### config.mk
export PLATFORM = ihp-sg13g2
export DESIGN_NAME = datapath_pipe
export DESIGN_NICKNAME = d
export VERILOG_FILES = /design/src/rtl/datapath_pipe.sv
export SDC_FILE = /design/constraint.sdc
export NUM_CORES = 1
export LEC_CHECK = 0
export ABC_AREA = 1
export BUFFER_PORTS_ARGS = -buffer_cell sg13g2_buf_2
export CORE_UTILIZATION = 60
export CTS_CLUSTER_DIAMETER = 200
export DETAILED_ROUTE_END_ITERATION = 10
export PLACE_DENSITY_LB_ADDON = 0.08
export REMOVE_ABC_BUFFERS = 1
export SLEW_MARGIN = 10
export SYNTH_ARGS = -nofsm -noshare
export SYNTH_HDL_FRONTEND = slang
export SYNTH_SLANG_ARGS = --single-unit
### constraint.sdc
create_clock -name clk -period 5.19 [get_ports clk]
set_input_delay 0.2595 -clock clk [delete_from_list [all_inputs] [get_ports clk]]
set_output_delay 0.2595 -clock clk [all_outputs]
set_load 0.02 [all_outputs]
### src/rtl/datapath_pipe.sv
// Two-stage register-file datapath: operand read + ALU in stage 1, result/flags
// register and write-back in stage 2, with WB->EX forwarding and an external load port.
module datapath_pipe #(
  parameter int WIDTH = 32,
  parameter int NREGS = 8,
  parameter int AW    = $clog2(NREGS)
) (
  input  logic             clk,
  input  logic             rst,
  input  logic             in_valid,
  output logic             in_ready,
  input  logic [2:0]       alucontrol,
  input  logic [AW-1:0]    addr1,
  input  logic [AW-1:0]    addr2,
  input  logic [AW-1:0]    addr3,
  input  logic             wr,
  input  logic             ld_en,
  output logic             ld_ready,
  input  logic [AW-1:0]    ld_addr,
  input  logic [WIDTH-1:0] ld_data,
  output logic [WIDTH-1:0] data1,
  output logic [WIDTH-1:0] data2,
  output logic [WIDTH-1:0] result,
  output logic             res_valid,
  output logic [3:0]       flags
);
  localparam int SW = $clog2(WIDTH);

  logic [WIDTH-1:0] rf [NREGS];
  logic             wb_wr;
  logic [AW-1:0]    wb_addr;
  logic             wb_fwd;
  logic             ld_take;
  logic             accept;

  // Handshakes: an op transfers when in_valid && in_ready, a load when ld_en && ld_ready.
  // A pending write-back blocks loads; an accepted load blocks ops for that cycle,
  // so the RF write port is never contended.
  assign wb_fwd   = res_valid && wb_wr;
  assign ld_ready = ~wb_fwd;
  assign ld_take  = ld_en && ld_ready;
  assign in_ready = ~ld_take;
  assign accept   = in_valid && in_ready;

  assign data1 = (wb_fwd && (wb_addr == addr1)) ? result : rf[addr1];
  assign data2 = (wb_fwd && (wb_addr == addr2)) ? result : rf[addr2];

  logic [WIDTH:0]   add_full;
  logic [WIDTH:0]   sub_full;
  logic [WIDTH-1:0] alu_res;
  logic             alu_c;
  logic             alu_v;

  assign add_full = {1'b0, data1} + {1'b0, data2};
  assign sub_full = {1'b0, data1} - {1'b0, data2};

  always_comb begin
    alu_res = '0;
    alu_c   = 1'b0;
    alu_v   = 1'b0;
    case (alucontrol)
      3'b000: begin
        alu_res = add_full[WIDTH-1:0];
        alu_c   = add_full[WIDTH];
        alu_v   = (data1[WIDTH-1] == data2[WIDTH-1]) && (add_full[WIDTH-1] != data1[WIDTH-1]);
      end
      3'b001: begin
        alu_res = sub_full[WIDTH-1:0];
        alu_c   = sub_full[WIDTH];
        alu_v   = (data1[WIDTH-1] != data2[WIDTH-1]) && (sub_full[WIDTH-1] != data1[WIDTH-1]);
      end
      3'b010: alu_res = data1 & data2;
      3'b011: alu_res = data1 ^ data2;
      3'b100: alu_res = data1 | data2;
      3'b101: alu_res = {{(WIDTH-1){1'b0}}, ($signed(data1) < $signed(data2))};
      3'b110: alu_res = data1 << data2[SW-1:0];
      default: alu_res = data1 >> data2[SW-1:0];
    endcase
  end

  always_ff @(posedge clk or negedge rst) begin
    if (!rst) begin
      res_valid <= 1'b0;
      wb_wr     <= 1'b0;
      wb_addr   <= '0;
      result    <= '0;
      flags     <= '0;
    end else begin
      res_valid <= accept;
      if (accept) begin
        wb_wr   <= wr;
        wb_addr <= addr3;
        result  <= alu_res;
        flags   <= {(alu_res == '0), alu_res[WIDTH-1], alu_c, alu_v};
      end
    end
  end

  // Write-back and load are mutually exclusive by the ld_ready rule.
  always_ff @(posedge clk or negedge rst) begin
    if (!rst) begin
      for (int i = 0; i < NREGS; i++) rf[i] <= '0;
    end else if (wb_fwd) begin
      rf[wb_addr] <= result;
    end else if (ld_take) begin
      rf[ld_addr] <= ld_data;
    end
  end
endmodule

==> qor.yml, run 1 <==
sta:
  finalCriticalPeriod_ns: 4.61
  report.final.slew_viol_count: 0
  skew_ns: 0.00992
  maxSlewHeadroom_pct: 48.7
  fmax_mhz: 217
  drv_fanout: 0
  min_period_over_period_pct: 88.9
  grt_setup_unrepaired: "false"
  setup_tns_ns: 0
  worst_pin_slew_ns: 1.29
  hold_viol: 0
  finalSetupViolations: 0
pwr:
  netSwitchingFraction_pct: 30.9
  power_switching_uw: 2420
  combPwrFrac_pct: 26.6
  p_int_uw: 5430
  p_leak_uw: 2.26
  ir_worst_vdd_mv: 3.71
  seq_power_share_pct: 46.4
  p_per_area_nw_per_um2: 155
  clock_power_share_pct: 27.0
placed_design:
  hpwl_mm: 132
  placed_cells: 4249
  gp_congestion: 0.691
  io_buffers: 154
logic_synthesis:
  syn_area_per_cell_um2: 12.4
  synth_top_area_cell: "dfrbpq_1"
  syn_area_um2: 50500
  synth.top_cell.area_share_pct: 28.7
  ys.flop_type: "dfrbpq_1"
  synth_cells: 4061
  yosysSeqAreaShare_pct: 28.7
  ys_types: 40
  synth_commonest_cells: "634 x nand2_1, 630 x o21ai_1, 446 x nand3_1"
  synth_warnings: 1
  post-synth-top-count-cell: "nand2_1"
  synth_seq_cells: 296
  synth_area_leaders: "dfrbpq_1 29%, o21ai_1 11%, nand2_1 9.1%, nand3_1 8.0%, a21oi_1 6.1%"
clocking:
  cts.sinks: 296
  cts_root_buffer: "buf_16"
  cts_setup_buffers: 0
  cts_max_path_buffers: 3
  cts_hold_buf: 0
  cts_tree: "built"
  cts-buffers-inserted: 46
  path_clk_slew_ns: 0.03
  ctsResizeCount: 0
  clock_latency_ns: 0.28
  htreeDepth: 3
setup_path:
  timing.critical_path.buf_inv: 3
  path_delay_family: "simple AND/OR/NAND/NOR gates"
  crit_required_ns: 5.35
  cp_common_cell: "nand3_1"
  crit_type: "reg2reg"
  worstPathMaxFanout: 8
  max_stage_delay_ns: 0.66
  start_kind: "flip-flop"
  cp_slowest_cell: "o21ai_1"
  worstPathArrival_ns: 4.77
  crit_path_end_kind: "flip-flop"
outcome:
  status: "complete, no violations"
die:
  fp.dieArea_um2: 106000
  rows: 76
  io_pins: 155
  start_util_pct: 60.7
  tap-cell-count: 0
  die_w_um: 325
  fp.dieH_um: 325
  coreArea_um2: 83300
routing:
  via_per_inst: 7.53
  drc: 0
  ant_nets: 0
  routedWlPerCell_um: 37.6
  drt-metal2-wl_mm: 64.1
  metal4_length_mm: 21.0
  vias: 32400
  drt_wl_total_mm: 162
  dr_wl_metal3_mm: 74.7
  drt_iter0_markers: 3680
  drtPass1Iterations: 5
worst_hold_path:
  min_path_type: "in2reg"
global_routing:
  grt_pass1_vias: 29900
  antenna_found_initial: 0
  grt_max_degree: 9
  gr-total-overflow: 0
  track_usage_pct: 19.2
  grt_first_pass_wirelength_mm: 232
job:
  maxCapViolCount: 0
final_layout:
  syn2layout_area_growth_pct: 0.176
  diodes: 0
  fin_cells: 4298
  drive_gt1_share_pct: 10.1
  fin_nets: 4349
==> per-stage QoR <==
stage	hold slack [ns]	total power (uW)	util [%]	instance area (um^2)	worst slack [ns]
6_report	0.209	7850	60.8	50600	0.578
5_1_grt	0.169	8080	60.8	50600	0.240
4_1_cts	0.175	7750	60.8	50600	0.646
3_5_place_dp	0.281	5670	58.1	48400	0.542
3_3_place_gp	0.278	5630	58.1	48400	0.620
2_1_floorplan	0.268	4790	-	43400	0.415
==> per-layer routing <==
layer   track usage, %  vias to the layer above  part of all wire (%)
Metal3            32.0                     2668                    46
Metal2            42.6                    15100                    40
Metal1               -                    14500                     -
Metal5           0.306                        -                   1.1
Metal4            3.09                      187                    13
==> power by group through the flow <==
stage / logic [uW] / registers [uW] / clock network, uW
2_1_floorplan: 1170 / 3620 / 0
3_3_place_gp: 1980 / 3650 / 0
3_5_place_dp: 2010 / 3660 / 0
4_1_cts: 2020 / 3630 / 2100
5_1_grt: 2240 / 3660 / 2180
6_report: 2090 / 3640 / 2120
==> layout by cell type (no fill, tap or decap), drive strengths merged <==
master	n
a21o	23
a21oi	355
a221oi	15
a22oi	275
and2	30
and3	9
and4	1
buf	694
dfrbpq	296
inv	306
mux2	6
nand2	761
nand2b	43
nand3	446
nand3b	4
nand4	11
nor2	230
nor2b	70
nor3	47
nor4	15
o21ai	630
or2	8
xnor2	17
xor2	6
==> registers in the layout, summed over array words and instances (netlist names) <==
name       flops
rf           256
flags          4
wb_addr        3
result        31
wb_wr          1
res_valid      1
==> kinds of logic (layout without fill, tap and decap cells) <==
family / after synthesis / in the layout / synth area share (%)
XOR/XNOR: 23 / 23 / 0.661
AND/OR/NAND/NOR: 1675 / 1675 / 28.0
flip-flops: 296 / 296 / 28.7
buffers and inverters: 763 / 1000 / 17.7
multiplexers: 6 / 6 / 0.215
AO/OA/AOI/OAI: 1298 / 1298 / 24.7
==> area by class of cell <==
| cell class | count | area, um^2 |
|---|---|---|
| fillers | 4757 | 32700 |
| multi-input cells | 3002 | 27100 |
| flip-flops and latches | 296 | 14500 |
| repair buffers | 645 | 4970 |
| clock buffers | 49 | 2220 |
| inverters | 306 | 1830 |
==> path summary, 6_finish.rpt <==
path                                  to  cells past startpoint  slack (ns)        from
worst min register to register   rf[136]                      2        0.29     rf[136]
worst max-delay path            flags[3]                     32        0.58  wb_addr[0]
min in group asynchronous         rf[36]                      2        0.41         rst
worst max register to register  flags[3]                     32        0.58  wb_addr[0]
worst min-delay path               wb_wr                      2        0.21          wr
max in group asynchronous        rf[184]                      7        3.38         rst
No activity file was read; power rests on OpenSTA's default activity.
==> inputs of run 2 (changes only) <==
CAP_MARGIN = 20   (was not set)
CORE_UTILIZATION = 45   (was 60)
==> run 2 against run 1 <==
  * Fmax decreased by 0.49%
  * Clock skew increased by 0.0011 ns
  * Register-to-register slack got worse by 0.02 ns
  * Die area increased by 30%
  * Non-clock buffer count increased by 13
  * Combinational power about the same
  * Clock power increased by 4%
  * Cell area increased by 0.43%
  * Sequential power about the same
  * Largest power group unchanged
  * Highest routed layer unchanged
==> qor.yml, run 2 (same netlist as run 1, synthesis figures left out) <==
routing:
  vias: 31100
  drt-metal2-wl_mm: 73.0
  dr_wl_metal3_mm: 84.1
  ant_nets: 0
  via_per_inst: 7.20
  routedWlPerCell_um: 39.7
  metal4_length_mm: 13.4
  drc: 0
  drt_wl_total_mm: 171
  drtPass1Iterations: 5
  drt_iter0_markers: 2683
setup_path:
  cp_common_cell: "nand3_1"
  crit_type: "reg2reg"
  start_kind: "flip-flop"
  cp_slowest_cell: "dfrbpq_1"
  max_stage_delay_ns: 0.32
  worstPathArrival_ns: 4.80
  crit_required_ns: 5.36
  crit_path_end_kind: "flip-flop"
  worstPathMaxFanout: 8
die:
  fp.dieArea_um2: 137000
  rows: 88
  io_pins: 155
  start_util_pct: 45.4
  die_w_um: 370
  coreArea_um2: 111000
  tap-cell-count: 0
  fp.dieH_um: 370
final_layout:
  largest_reg_flops: 256
  fin_cells: 4313
  regMostFlops: "rf"
  reg.largest.list: "rf: 256 flops, result: 31 flops, flags: 4 flops"
  drive_gt1_share_pct: 10.5
  diodes: 0
  layout_commonest_cell: "nand2_1"
  final_cell_mix: "634 x nand2_1, 630 x o21ai_1, 481 x buf_1"
  fin_nets: 4363
  syn2layout_area_growth_pct: 0.603
  final_cell_area_um2: 50800
sta:
  maxSlewHeadroom_pct: 60.1
  fin_hold_ws_ns: 0.167
  finalCriticalPeriod_ns: 4.63
  worst_pin_slew_ns: 1.00
  drv_fanout: 0
  fmax_mhz: 216
  skew_ns: 0.0110
  finalSetupViolations: 0
  hold_viol: 0
  report.final.slew_viol_count: 0
  grt_setup_unrepaired: "false"
  setup_tns_ns: 0
  min_period_over_period_pct: 89.3
pwr:
  ir_worst_vdd_mv: 6.34
  p_total_uw: 7950
  p_leak_uw: 3.92
  p_per_area_nw_per_um2: 156
clocking:
  cts-buffers-inserted: 47
  path_clk_slew_ns: 0.03
  cts_max_path_buffers: 3
  cts_setup_buffers: 0
  cts.sinks: 296
  clock_latency_ns: 0.29
  cts_root_buffer: "buf_16"
  htreeDepth: 3
  ctsResizeCount: 0
  cts_tree: "built"
  cts_hold_buf: 0
placed_design:
  io_buffers: 154
  gp_congestion: 0.576
  placed_cells: 4262
  hpwl_mm: 140
  postPlaceCellArea_um2: 48600
global_routing:
  antenna_found_initial: 0
  grt_pass1_vias: 29800
  gr-total-overflow: 0
  track_usage_pct: 15.8
  grt_first_pass_wirelength_mm: 242
  grt_max_degree: 9
outcome:
  status: "complete, no violations"
worst_hold_path:
  min_path_type: "in2reg"
job:
  maxCapViolCount: 0
## run 2: area by class of cell
class	count	area, um^2
fill	7298	60400
multi-input combinational	3002	27100
sequential	296	14500
timing repair buffer	658	5120
clock buffer	51	2290
inverter	306	1830
## run 2: path summary, 6_finish.rpt
kind                       startpoint          to  slack [ns]  cells after the start
setup reg to reg           wb_addr[1]    flags[3]        0.56                     41
setup / recovery           wb_addr[1]    flags[3]        0.56                     41
hold / removal               addr3[1]  wb_addr[1]        0.17                      3
min in group asynchronous         rst     rf[227]        0.30                      1
hold reg to reg                rf[58]      rf[58]        0.29                      2
max in group asynchronous         rst     rf[254]        3.44                      7
## run 2: worst max-delay path, delay by kind of cell, from the launching register on
family | cells | cell delay, ns
simple gates | 34 | 2.97
compound gates | 1 | 0.10
xor+xnor | 1 | 0.20
buf+inv | 5 | 0.93
flops | 1 | 0.32
## run 2: through the flow
step / worst slack (ns) / utilization (%)
global placement: 0.477 / 43.6
global route: 0.218 / 45.7
CTS: 0.603 / 45.7
floorplan: 0.415 / -
finish: 0.555 / 45.7
detailed placement: 0.433 / 43.6
## run 2: where the power goes
group | switching [uW] | internal, uW
Combinational | 1490 | 617
Sequential | 199 | 3440
Clock | 789 | 1420
Total | 2480 | 5470
## run 2: per-layer routing
metal   track usage, %  vias up  part of all wire [%]
Metal5          0.0871        -                  0.37
Metal4            1.15       54                   7.9
Metal3            28.1     1539                    49
Metal2            34.4    14900                    43
Metal1               -    14500                     -
==> inputs of run 3 (changes only) <==
RECOVER_POWER = 50   (was not set)
==> run 3 against run 2 <==
  * Routed wire length is essentially flat
  * Critical path depth shrank 4
  * Flip-flop and latch count is the same
  * First-iteration DRC count shrank 0.15%
  * Sequential share of layout area grew 0.055 points
  * Via count shrank 0.41%
  * Count of clock-buffer cells in the layout is the same
  * Register-to-register slack lost 0.02 ns
  * Clock skew shrank 0.00077 ns
  * Setup slack lost 0.019 ns
==> qor.yml, run 3 (same netlist as run 1, synthesis figures left out) <==
setup_path:
  worstPathArrival_ns: 4.82
  start_kind: "flip-flop"
  cp_common_cell: "nand3_1"
  cp_slowest_cell: "o21ai_1"
  timing.rr.end: "flags[3]"
  r2r_start: "res_valid"
  worstPathMaxFanout: 8
  crit_required_ns: 5.36
  max_stage_delay_ns: 0.45
  rrSetupSlack_ns: 0.54
  crit_type: "reg2reg"
  r2r_cells: 37
  crit_path_end_kind: "flip-flop"
clocking:
  ctsResizeCount: 0
  cts_setup_buffers: 0
  cts_tree: "built"
  cts_hold_buf: 0
  clock_latency_ns: 0.29
  htreeDepth: 3
  cts.sinks: 296
  cts_max_path_buffers: 3
  cts-buffers-inserted: 47
  cts_root_buffer: "buf_16"
  path_clk_slew_ns: 0.03
final_layout:
  syn2layout_area_growth_pct: 0.409
  diodes: 0
  layout_commonest_cell: "nand2_1"
  final_cell_mix: "640 x nand2_1, 630 x o21ai_1, 523 x buf_1"
  fin_cells: 4313
  fin_util_pct: 45.6
  fin_nets: 4363
  reg.largest.list: "rf: 256 flops, result: 31 flops, flags: 4 flops"
  largest_reg_flops: 256
  final_cell_area_um2: 50700
  drive_gt1_share_pct: 9.44
  regMostFlops: "rf"
die:
  start_util_pct: 45.4
  tap-cell-count: 0
  coreArea_um2: 111000
  die_w_um: 370
  rows: 88
  io_pins: 155
  fp.dieArea_um2: 137000
  fp.dieH_um: 370
routing:
  vias: 30900
  via_per_inst: 7.17
  drc: 0
  drtPass1Iterations: 7
  routedWlPerCell_um: 39.7
  drt_iter0_markers: 2679
  ant_nets: 0
  drt_wl_total_mm: 171
sta:
  worst_pin_slew_ns: 0.999
  report.final.slew_viol_count: 0
  skew_ns: 0.0103
  hold_viol: 0
  finalSetupViolations: 0
  maxSlewHeadroom_pct: 60.1
  min_period_over_period_pct: 89.7
  setup_tns_ns: 0
  fmax_mhz: 215
  finalCriticalPeriod_ns: 4.65
  drv_fanout: 0
  grt_setup_unrepaired: "false"
global_routing:
  grt_max_degree: 9
  track_usage_pct: 15.8
  gr-total-overflow: 0
  grt_pass1_vias: 29800
  antenna_found_initial: 0
  grt_first_pass_wirelength_mm: 242
job:
  maxCapViolCount: 0
worst_hold_path:
  min_path_type: "in2reg"
  worstHoldEndpoint: "wb_addr[1]"
  hold_path_depth: 3
  hp-start: "addr3[1]"
placed_design:
  gp_congestion: 0.576
  io_buffers: 154
  placed_cells: 4262
  hpwl_mm: 140
  postPlaceCellArea_um2: 48600
pwr:
  p_leak_uw: 3.92
  p_per_area_nw_per_um2: 156
  ir_worst_vdd_mv: 6.38
outcome:
  status: "complete, no violations"
run 3: changes by cell type in the layout (fill, tap and decap cells not counted):
cell	change
buf_1	+42
buf_2	-42
nand2_1	+6
nand2_2	-6
run 3: how the worst max path moves through the flow:
stage               start  endpoint  slack, ns
2_1_floorplan   res_valid  flags[3]       0.41
3_3_place_gp     addr1[1]  flags[3]       0.48
3_5_place_dp     addr2[2]  flags[3]       0.43
4_1_cts        wb_addr[1]  flags[3]       0.60
5_1_grt         res_valid  flags[3]       0.13
6_report        res_valid  flags[3]       0.54
run 3: power breakdown:
| group | switching, uW | internal, uW | total [uW] |
|---|---|---|---|
| clock network | 789 | 1420 | 2210 |
| logic | 1480 | 604 | 2090 |
| registers | 197 | 3440 | 3640 |
run 3: metrics by stage:
| step | setup WS [ns] | total power (uW) | hold WS, ns |
|---|---|---|---|
| after floorplan | 0.415 | 4790 | 0.268 |
| after global placement | 0.477 | 5720 | 0.278 |
| after detailed placement | 0.433 | 5710 | 0.281 |
| after CTS | 0.603 | 7890 | 0.121 |
| after global routing | 0.127 | 8210 | 0.134 |
| final | 0.536 | 7930 | 0.165 |
run 3: final cells by class:
class                   instances  area [um^2]
clock buffers                  51         2290
flip-flops and latches        296        14500
repair buffers                658         5040
fillers                      7315        60500
inverters                     306         1830
multi-input cells            3002        27100
run 3: metal layers:
layer   GRT usage, %  up-vias  share of wire (%)  wire length, um
Metal5        0.0871        -               0.43              742
Metal3          28.1     1507                 49            83900
Metal1             -    14500                  -                -
Metal2          34.4    14800                 43            72800
Metal4          1.15       60                8.0            13600
run 3: worst max-delay path: cells and delay by family (launching register included):
kind                   cells  cell delay, ns
AND/OR/NAND/NOR           34            3.50
flip-flops                 1            0.19
buffers and inverters      2            0.36
AO/OA/AOI/OAI              1            0.45
